$ cat config.mk
export PLATFORM = asap7
export DESIGN_NAME = spi_mem_bridge
export DESIGN_NICKNAME = d
export VERILOG_FILES = /design/src/rtl/spi_mem_pkg.sv /design/src/rtl/spi_pin_sync.sv /design/src/rtl/spi_mem_bridge.sv
export SDC_FILE = /design/constraint.sdc
export NUM_CORES = 1
export LEC_CHECK = 0
export BUFFER_PORTS_ARGS = -buffer_cell BUFx2_ASAP7_75t_R
export CAP_MARGIN = 15
export CORE_MARGIN = 1
export CORE_UTILIZATION = 63
export CORNER = TC
export CTS_CLUSTER_DIAMETER = 8
export DETAILED_ROUTE_END_ITERATION = 8
export HOLD_SLACK_MARGIN = 2.0
export PLACE_DENSITY_LB_ADDON = 0.12
export SYNTH_ARGS = -nofsm -noshare
export SYNTH_HDL_FRONTEND = slang
export SYNTH_HIERARCHICAL = 1
export SYNTH_MINIMUM_KEEP_SIZE = 0
export SYNTH_SLANG_ARGS = --single-unit
$ cat constraint.sdc
# times in ps, capacitances in fF
create_clock -name clk -period 610 [get_ports clk]
set_clock_uncertainty 20 [all_clocks]
set_input_delay 122 -clock clk [delete_from_list [all_inputs] [get_ports clk]]
set_output_delay 122 -clock clk [all_outputs]
set_load 5 [all_outputs]
$ cat src/rtl/spi_mem_pkg.sv
// Shared constants for the SPI-to-RAM bridge: command byte layout and FSM state codes.
// Kept in one package so the bridge and any future siblings agree on the encoding.
package spi_mem_pkg;

  localparam int BYTE_W       = 8;
  localparam int CMD_READ_BIT = 7;
  localparam int CMD_RSVD_MSB = 6;
  localparam int CMD_RSVD_LSB = 4;

  localparam logic [2:0] S_IDLE    = 3'd0;
  localparam logic [2:0] S_CMD     = 3'd1;
  localparam logic [2:0] S_WDATA   = 3'd2;
  localparam logic [2:0] S_WSTROBE = 3'd3;
  localparam logic [2:0] S_RFETCH  = 3'd4;
  localparam logic [2:0] S_RWAIT   = 3'd5;
  localparam logic [2:0] S_RSHIFT  = 3'd6;
  localparam logic [2:0] S_ERR     = 3'd7;

  function automatic logic cmd_rsvd_ok(input logic [BYTE_W-1:0] cmd);
    return cmd[CMD_RSVD_MSB:CMD_RSVD_LSB] == '0;
  endfunction

endpackage

$ cat src/rtl/spi_pin_sync.sv
// Multi-stage synchronizer for an asynchronous pin, with single-cycle rise/fall pulses
// derived from the synchronized level. STAGES must be at least 2.
module spi_pin_sync #(
  parameter int   STAGES  = 2,
  parameter logic RST_VAL = 1'b0
) (
  input  logic clk,
  input  logic rst_n,
  input  logic pin,
  output logic level,
  output logic rise,
  output logic fall
);

  logic [STAGES-1:0] chain;
  logic              prev;

  // NOTE: non-blocking assignments make each stage capture its neighbour's old value.
  always_ff @(posedge clk or negedge rst_n) begin
    if (!rst_n) begin
      chain <= {STAGES{RST_VAL}};
      prev  <= RST_VAL;
    end else begin
      chain <= {chain[STAGES-2:0], pin};
      prev  <= chain[STAGES-1];
    end
  end

  assign level = chain[STAGES-1];
  assign rise  = level & ~prev;
  assign fall  = ~level & prev;

endmodule

$ cat src/rtl/spi_mem_bridge.sv
// SPI mode-0 slave that turns command/data bytes into strobes for a 16-byte RAM macro,
// with auto-incrementing write and prefetching read bursts.
module spi_mem_bridge
  import spi_mem_pkg::*;
#(
  parameter int ADDR_W      = 4,
  parameter int SYNC_STAGES = 2
) (
  input  logic              clk,
  input  logic              rst_n,
  input  logic              sclk,
  input  logic              cs_n,
  input  logic              mosi,
  output logic              miso,
  output logic              miso_oe,
  output logic [ADDR_W-1:0] mem_addr,
  output logic [BYTE_W-1:0] mem_wdata,
  output logic              mem_lr_n,
  output logic              mem_ce_n,
  input  logic [BYTE_W-1:0] mem_rdata,
  output logic              busy
);

  logic sclk_rise, sclk_fall, unused_sclk_level;
  logic cs_level, cs_fall, unused_cs_rise;
  logic [SYNC_STAGES-1:0] mosi_sync;
  logic mosi_level;

  spi_pin_sync #(.STAGES(SYNC_STAGES), .RST_VAL(1'b0)) u_sclk_sync (
    .clk(clk), .rst_n(rst_n), .pin(sclk),
    .level(unused_sclk_level), .rise(sclk_rise), .fall(sclk_fall)
  );

  // Chip select resets to the deselected level so reset release is not a false select.
  spi_pin_sync #(.STAGES(SYNC_STAGES), .RST_VAL(1'b1)) u_cs_sync (
    .clk(clk), .rst_n(rst_n), .pin(cs_n),
    .level(cs_level), .rise(unused_cs_rise), .fall(cs_fall)
  );

  // Same depth as sclk so the data bit is aligned with the detected rising edge.
  always_ff @(posedge clk or negedge rst_n) begin
    if (!rst_n) mosi_sync <= '0;
    else        mosi_sync <= {mosi_sync[SYNC_STAGES-2:0], mosi};
  end
  assign mosi_level = mosi_sync[SYNC_STAGES-1];

  logic [2:0]        state;
  logic [3:0]        bit_cnt;
  logic [BYTE_W-1:0] rx_shift, tx_shift, rx_next;

  assign rx_next = {rx_shift[BYTE_W-2:0], mosi_level};

  always_ff @(posedge clk or negedge rst_n) begin
    if (!rst_n) begin
      state     <= S_IDLE;
      bit_cnt   <= '0;
      rx_shift  <= '0;
      tx_shift  <= '0;
      mem_addr  <= '0;
      mem_wdata <= '0;
    end else if (cs_level && state != S_IDLE && state != S_WSTROBE) begin
      // Deselect drops any partial byte; a strobe already issued is allowed to finish.
      state    <= S_IDLE;
      bit_cnt  <= '0;
      rx_shift <= '0;
    end else begin
      case (state)
        S_IDLE: begin
          if (cs_fall) begin
            state    <= S_CMD;
            bit_cnt  <= '0;
            rx_shift <= '0;
          end
        end
        S_CMD: begin
          if (sclk_rise) begin
            rx_shift <= rx_next;
            if (bit_cnt == 4'd7) begin
              bit_cnt <= '0;
              if (!cmd_rsvd_ok(rx_next)) begin
                state <= S_ERR;
              end else begin
                mem_addr <= rx_next[ADDR_W-1:0];
                state    <= rx_next[CMD_READ_BIT] ? S_RFETCH : S_WDATA;
              end
            end else begin
              bit_cnt <= bit_cnt + 4'd1;
            end
          end
        end
        S_WDATA: begin
          if (sclk_rise) begin
            rx_shift <= rx_next;
            if (bit_cnt == 4'd7) begin
              bit_cnt   <= '0;
              mem_wdata <= rx_next;
              state     <= S_WSTROBE;
            end else begin
              bit_cnt <= bit_cnt + 4'd1;
            end
          end
        end
        S_WSTROBE: begin
          mem_addr <= mem_addr + 1'b1;
          state    <= cs_level ? S_IDLE : S_WDATA;
        end
        S_RFETCH: state <= S_RWAIT;
        S_RWAIT: begin
          tx_shift <= mem_rdata;
          bit_cnt  <= '0;
          state    <= S_RSHIFT;
        end
        S_RSHIFT: begin
          // The falling edge that closes the previous byte arrives with bit_cnt == 0 and is ignored.
          if (sclk_rise) begin
            bit_cnt <= bit_cnt + 4'd1;
          end else if (sclk_fall && bit_cnt != 4'd0) begin
            tx_shift <= {tx_shift[BYTE_W-2:0], 1'b0};
            if (bit_cnt == 4'd8) begin
              mem_addr <= mem_addr + 1'b1;
              state    <= S_RFETCH;
            end
          end
        end
        default: state <= state;
      endcase
    end
  end

  // NOTE: outputs are continuous decodes of registered state, so no latch can form.
  assign busy     = (state != S_IDLE);
  assign mem_lr_n = (state != S_WSTROBE);
  assign mem_ce_n = (state != S_RFETCH);
  assign miso_oe  = busy && (state != S_CMD);
  assign miso     = (state == S_RSHIFT) && tx_shift[BYTE_W-1];

endmodule

==> results.yml, run 1 <==
outcome:
  outcome: "finished clean"
cells_and_area:
  n_antenna_cell: 0
  syn_to_final_growth_pct: 13.68
  finalNetCount: 328
  drive_gt1_frac: 0.2753
  fillCellCount: 287
pwr:
  p_per_area_nw_per_um2: 8884
  ir_drop_mv: 2.988
  finalPower_uw: 359.6
  power_leakage_uw: 0.02890
sta:
  max_freq_mhz: 1965
  relSlewSlack: 0.4234
  hold_viol: 0
  rsz0062_at_grt: "no"
  finalSetupViolations: 0
  fin_crit_sh: 0.8341
  worst_slew_pin_slew_ps: 184.5
  timing.final.crit_period_ps: 508.8
  drv_slew: 0
  setup_tns_ps: 0
global_routing:
  use_m3: 0.1681
  m2_usage: 0.1860
  grt_max_degree: 43
  track_usage: 0.08302
  globalRoute.totalOverflow: 0
  first_global_vias: 2248
  grt_pass1_wl_um: 972
  use_m4: 0.02343
  gr-max-usage-layer: "M2"
die:
  fp.coreArea_sq_um: 54.33
  start_util: 0.6554
  num_rows: 27
  die_area_sq_um: 90.57
  die_w_um: 9.517
  die_h_um: 9.517
  ios: 30
synthesis:
  yosysWarnings: 34
  netlist_area_sq_um: 35.60
  syn_avg_cell_area_sq_um: 0.1402
  syn_inst: 254
critical_path:
  cp-end-kind: "output port"
  crit_type: "flop to output port"
  setup.worst_path.start_class: "flop"
  cp.required_ps: 468
  cp_max_fo: 18
  crit_arrival_ps: 367
drt:
  wire_per_inst_um: 1.538
  first_pass_iters: 4
  drc: 0
  antenna_left: 0
  drtIter0Drc: 92
  vias: 2439
  vias_per_cell: 6.592
  drt-total-wl_um: 569
placement:
  dpl.hpwl_um: 417.7
  port-buffer-count: 29
  gp_congestion: 0.5224
clocking:
  cts_tree: "done"
  clkTransAtPathRegs_ps: 41
  cts_resized: 0
  cts_setup_buffers: 0
  clk_latency_ps: 55
  cts_sinks: 42
  root_buffer: "BUFx2"
  cts_buffers: 5
  holdBufCountCts: 0
  htreeDepth: 2
  max-clock-path-buffers: 2
flow_run:
  maxCapViolCount: 0
hold_path:
  worstHoldPathType: "flop to flop"
[layout by cell type, fill, tap and decap left out, drive strengths merged, types with 2 or more instances in the layout]
| master | n |
|---|---|
| OA211 | 10 |
| OR4 | 2 |
| OAI21 | 14 |
| AOI21 | 8 |
| NAND2 | 30 |
| AO21 | 16 |
| TIEHI | 42 |
| OA21 | 23 |
| NOR2 | 10 |
| OAI22 | 3 |
| DFFASRHQN | 42 |
| OR3 | 17 |
| AND3 | 6 |
| AOI22 | 2 |
| INV | 34 |
| BUF | 37 |
| OR2 | 4 |
| AND4 | 2 |
| AND2 | 3 |
| OR5 | 4 |
[layer usage]
layer,wire length [um],vias to the layer above
M1,-,940
M2,198,1323
M3,291,152
M4,58,24
M5,21,0
M6,0,0
M7,0,-
[metrics by stage]
step | worst slack (ps) | area, sq um | hold WS, ps | std cells | util
after floorplan | 254.8 | 37.31 | 26.63 | 293 | -
after global placement | 174.0 | 39.63 | 27.19 | 362 | 0.7295
after detailed placement | 168.4 | 39.63 | 27.58 | 362 | 0.7295
after CTS | 100.9 | 40.47 | 20.80 | 370 | 0.7450
after global routing | 79.46 | 40.47 | 22.59 | 370 | 0.7450
final | 101.2 | 40.47 | 19.22 | 370 | 0.7450
[cell type report]
type / count / area, sq um / area share
multi-input cells: 161 / 16.53 / 0.4085
flip-flops and latches: 42 / 15.92 / 0.3934
repair buffers: 30 / 2.202 / 0.05439
tie cells: 42 / 1.837 / 0.04539
well taps: 54 / 1.575 / 0.03890
inverters: 33 / 1.560 / 0.03854
clock buffers: 7 / 0.7727 / 0.01909
clock inverters: 1 / 0.07290 / 0.001801
[power breakdown]
| group | total, uW | switching, uW | internal (uW) |
|---|---|---|---|
| combinational | 200 | 115 | 84.4 |
| sequential | 110 | 26.7 | 83.8 |
| clock | 49.3 | 26.5 | 22.7 |
| total | 360 | 169 | 191 |
[path summary, 6_finish.rpt]
check                                   from             end  slack (ps)  depth (start not counted)
worst max-delay path                state[1]            miso         101                          4
worst min-delay path            mosi_sync[0]    mosi_sync[1]          19                          1
worst max register to register      state[1]     mem_addr[1]         209                          6
worst min register to register  mosi_sync[0]    mosi_sync[1]          19                          1
max in group asynchronous              rst_n  u_cs_sync/prev         414                          1
min in group asynchronous              rst_n     rx_shift[4]          78                          1
[sequential cells by signal (all words and copies together) (netlist names)]
register / flops
mem_wdata: 8
tx_shift: 8
rx_shift: 7
bit_cnt: 4
mem_addr: 4
state: 3
mosi_sync: 2
u_cs_sync/chain: 2
u_sclk_sync/chain: 2
u_cs_sync/prev: 1
u_sclk_sync/prev: 1
[worst max-delay path, stage by stage, from the launching register on]
cell,delay (ps)
DFFASRHQNx1,123
NOR2x1,46
NAND2x1,80
NOR2x1,25
BUFx2,34
Note: power is estimated with default switching activity, not from simulation.
==> inputs of run 2 (changes only) <==
CORE_UTILIZATION = 53   (was 63)
clock period = 419 ps   (was 610 ps; I/O delays follow)
==> run 2 against run 1 <==
  * Routed wire length grew 3.0%
  * Worst setup slack got worse by 68 ps
  * Hold slack lost 13 ps
  * Critical path depth unchanged
  * Clock power rose by 15%
  * Combinational power is 50% higher
  * Register-to-register slack worse by 140 ps
  * Largest cell class unchanged
  * Global-route usage decreased by 0.93 points
  * Final area up 1.3%
==> results.yml, run 2 (synthesized netlist as in run 1, its figures left out) <==
outcome:
  outcome: "finished clean"
cells_and_area:
  n_antenna_cell: 0
  finalNetCount: 335
  largestRegisters: "mem_wdata x8, tx_shift x8, rx_shift x7"
  final_cell_mix: "42 x DFFASRHQNx1, 42 x TIEHIx1, 37 x BUFx2"
  drive_gt1_frac: 0.2910
  syn_to_final_growth_pct: 15.11
clocking:
  clkTransAtPathRegs_ps: 40
  htreeDepth: 2
  cts_buffers: 5
  max-clock-path-buffers: 2
  cts_tree: "done"
  cts_sinks: 42
  clk_latency_ps: 56
  holdBufCountCts: 3
  root_buffer: "BUFx2"
  cts_resized: 0
  cts_setup_buffers: 0
drt:
  wire_per_inst_um: 1.530
  drc: 0
  first_pass_iters: 4
  vias: 2460
  vias_per_cell: 6.423
  antenna_left: 0
  drtIter0Drc: 52
  drt-total-wl_um: 586
critical_path:
  crit_arrival_ps: 282
  cp.required_ps: 315
  setup.worst_path.start_class: "flop"
  cp-end-kind: "output port"
  crit_type: "flop to output port"
  cp_max_fo: 8
  rr_worst_depth: 6
placement:
  gp_congestion: 0.5513
  dpl.hpwl_um: 443
  port-buffer-count: 29
hold_path:
  worstHoldPathType: "input port to asynchronous set/reset pin"
die:
  die_w_um: 10.20
  start_util: 0.5391
  num_rows: 30
  fp.coreArea_sq_um: 66.05
  die_h_um: 10.20
  ios: 30
  die_area_sq_um: 104.0
pwr:
  power_leakage_uw: 0.02922
  p_per_area_nw_per_um2: 12500
  ir_drop_mv: 3.253
global_routing:
  track_usage: 0.07373
  grt_max_degree: 28
  grt_pass1_wl_um: 985
  first_global_vias: 2211
  globalRoute.totalOverflow: 0
sta:
  whs_ps: 6.306
  timing.final.crit_period_ps: 385.4
  finalSetupViolations: 0
  hold_viol: 0
  max_freq_mhz: 2595
  relSlewSlack: 0.7109
  worst_slew_pin_slew_ps: 92.51
  setup_tns_ps: 0
  drv_slew: 0
  rsz0062_at_grt: "no"
  fin_crit_sh: 0.9198
flow_run:
  maxCapViolCount: 0
-- run 2: changes by cell type in the layout (fill, tap and decap cells not counted), sizes merged --
cell,before,now
INV,34,36
BUF,37,42
-- run 2: final cells by class --
type	count	area, sq um
flip-flops and latches	42	15.92
repair buffers	37	2.770
well taps	60	1.750
clock inverters	3	0.2479
multi-input cells	161	16.53
clock buffers	5	0.3645
tie cells	42	1.837
fillers	397	25.06
inverters	33	1.560
-- run 2: metrics by stage --
stage	util	total power (uW)	cell area [sq um]	setup WS, ps	instances
2_1_floorplan	-	438.2	37.31	102.0	293
3_3_place_gp	0.6079	457.3	40.15	85.83	372
3_5_place_dp	0.6079	459.2	40.15	81.02	372
4_1_cts	0.6205	515.0	40.98	34.53	383
5_1_grt	0.6205	533.9	40.98	26.13	383
6_report	0.6205	512.3	40.98	33.59	383
-- run 2: report_power, final --
group	leakage, uW	switching, uW	internal (uW)	total (uW)
registers	0.00688	32.9	122	155
logic	0.0217	174	126	301
clock network	0.000622	41.2	15.5	56.7
-- run 2: worst paths after layout --
kind                                       to  slack (ps)               start
setup / recovery                         miso          34            state[2]
hold / removal                    tx_shift[0]           6               rst_n
setup reg to reg                  tx_shift[3]          73            state[0]
hold reg to reg            u_cs_sync/chain[1]          21  u_cs_sync/chain[0]
max in group asynchronous         rx_shift[6]         283               rst_n
min in group clk                 mosi_sync[0]          17                mosi
-- run 2: routing by layer --
| metal | routed length (um) | track usage | vias to the layer above |
|---|---|---|---|
| M7 | 0 | 0 | - |
| M6 | 0 | 0 | 0 |
| M5 | 17 | 0.02225 | 0 |
| M4 | 60 | 0.02540 | 22 |
| M3 | 288 | 0.1415 | 138 |
| M2 | 219 | 0.1731 | 1346 |
| M1 | - | - | 954 |
-- run 2: critical path: stages, from the launching register on --
cell	delay (ps)
DFFASRHQNx1	93
NOR2x1	33
NAND2x1	48
NOR2x1	19
BUFx2	31
==> inputs of run 3 (changes only) <==
GPL_ROUTABILITY_DRIVEN = 0   (was unset)
PLACE_DENSITY = 0.78   (was unset)
PLACE_DENSITY_LB_ADDON = unset   (was 0.12)
==> run 3 against run 2 <==
  * Critical path depth is the same
  * Worst setup slack gained 1.2 ps
  * Die area is the same
  * Sequential cell count is the same
  * Clock-buffer cell count grew 3
  * Critical path type unchanged
  * Critical endpoint unchanged
==> results.yml, run 3 (synthesized netlist as in run 1, its figures left out) <==
critical_path:
  cp.depth: 4
  cp.required_ps: 315
  slowest_stage: "DFFASRHQNx1"
  regToRegStartpoint: "state[1]"
  crit_arrival_ps: 280
  critical_path_buf_inv_count: 1
  path_common_cell: "NOR2x1"
  critPathLaunch: "state[1]"
  cp_max_fo: 12
  rr_worst_depth: 6
  crit_family: "flip-flops"
  cp-end-kind: "output port"
  setup.worst_path.start_class: "flop"
  crit_type: "flop to output port"
  worstPathCellList: "NOR2x1 -> NAND2x1 -> NOR2x1 -> BUFx2"
  slowest_delay_ps: 106
die:
  die_h_um: 10.20
  ios: 30
  num_rows: 30
  die_w_um: 10.20
  start_util: 0.5391
  die_area_sq_um: 104.0
  fp.coreArea_sq_um: 66.05
hold_path:
  worstHoldPathType: "input port to flop"
  min_path_cells: 2
  worstHoldStart: "mosi"
sta:
  hold_viol: 0
  worst_slew_pin_slew_ps: 197.8
  drv_slew: 0
  setup_tns_ps: 0
  max_freq_mhz: 2603
  finalSetupViolations: 0
  timing.final.crit_period_ps: 384.2
  relSlewSlack: 0.3820
  fin_crit_sh: 0.9170
  rsz0062_at_grt: "no"
clocking:
  clkTransAtPathRegs_ps: 37
  cts_buffers: 5
  clk_latency_ps: 55
  max-clock-path-buffers: 2
  htreeDepth: 2
  cts_sinks: 42
  cts_tree: "done"
  root_buffer: "BUFx2"
  cts_resized: 0
pwr:
  combPwrFrac: 0.567
  clkPwrFrac: 0.131
  switchingPower_uw: 246.0
  netSwitchingFraction: 0.4655
  p_per_area_nw_per_um2: 12830
  finalPower_uw: 528.5
  internal_power_uw: 282.4
  power_leakage_uw: 0.02965
  ir_drop_mv: 3.482
  p_seq_frac: 0.302
global_routing:
  first_global_vias: 2222
  grt_max_degree: 43
  grt_pass1_wl_um: 994
  track_usage: 0.07491
  globalRoute.totalOverflow: 0
cells_and_area:
  finalNetCount: 335
  syn_to_final_growth_pct: 15.69
  largestRegisters: "mem_wdata x8, tx_shift x8, rx_shift x7"
  drive_gt1_frac: 0.2910
  final_cell_mix: "42 x DFFASRHQNx1, 42 x TIEHIx1, 38 x BUFx2"
  n_antenna_cell: 0
placement:
  dpl.hpwl_um: 437.6
  port-buffer-count: 29
drt:
  drt-total-wl_um: 594
  drtIter0Drc: 90
  wire_per_inst_um: 1.551
  vias_per_cell: 6.475
  vias: 2480
  first_pass_iters: 4
  drc: 0
  antenna_left: 0
flow_run:
  maxCapViolCount: 0
outcome:
  outcome: "finished clean"
run 3: routing by layer:
metal / wire [um] / vias up / global-route usage
M7: 0 / - / 0
M4: 66 / 18 / 0.02177
M1: - / 954 / -
M6: 0 / 0 / 0
M5: 17 / 0 / 0.02561
M3: 286 / 135 / 0.1427
M2: 223 / 1373 / 0.1784
run 3: metrics by stage:
| stage | hold slack [ps] | setup slack (ps) | util | std cells | area [sq um] |
|---|---|---|---|---|---|
| 6_report | 19.57 | 34.79 | 0.6236 | 383 | 41.19 |
| 5_1_grt | 15.14 | 21.68 | 0.6236 | 383 | 41.19 |
| 4_1_cts | 2.469 | 33.28 | 0.6214 | 381 | 41.04 |
| 3_5_place_dp | 27.23 | 64.16 | 0.6079 | 372 | 40.15 |
| 3_3_place_gp | 27.06 | 73.84 | 0.6079 | 372 | 40.15 |
| 2_1_floorplan | 26.63 | 102.0 | - | 293 | 37.31 |
run 3: what timing repair did:
action,in CTS,in global routing
setup buffers,0,0
endpoints found under the setup margin,0,0
hold endpoints to repair,1,2
hold buffers,1,2
run 3: power groups by stage:
stage | Sequential [uW] | Combinational (uW) | Clock, uW
6_report | 160 | 300 | 69.1
5_1_grt | 162 | 314 | 72.8
4_1_cts | 160 | 299 | 69.9
3_5_place_dp | 163 | 298 | 0
3_3_place_gp | 162 | 295 | 0
2_1_floorplan | 141 | 297 | 0
run 3: final cells by class:
| type | instances | area, sq um |
|---|---|---|
| tie cells | 42 | 1.837 |
| fillers | 363 | 24.86 |
| repair buffers | 37 | 2.770 |
| well taps | 60 | 1.750 |
| flip-flops and latches | 42 | 15.92 |
| clock buffers | 8 | 0.8165 |
| inverters | 33 | 1.560 |
| multi-input cells | 161 | 16.53 |
run 3: worst paths after layout:
path	to	slack (ps)
min	mosi_sync[0]	20
max in group asynchronous	u_cs_sync/chain[1]	253
min in group asynchronous	bit_cnt[3]	39
max reg2reg	tx_shift[0]	59
max	miso	35
min reg2reg	mosi_sync[1]	25
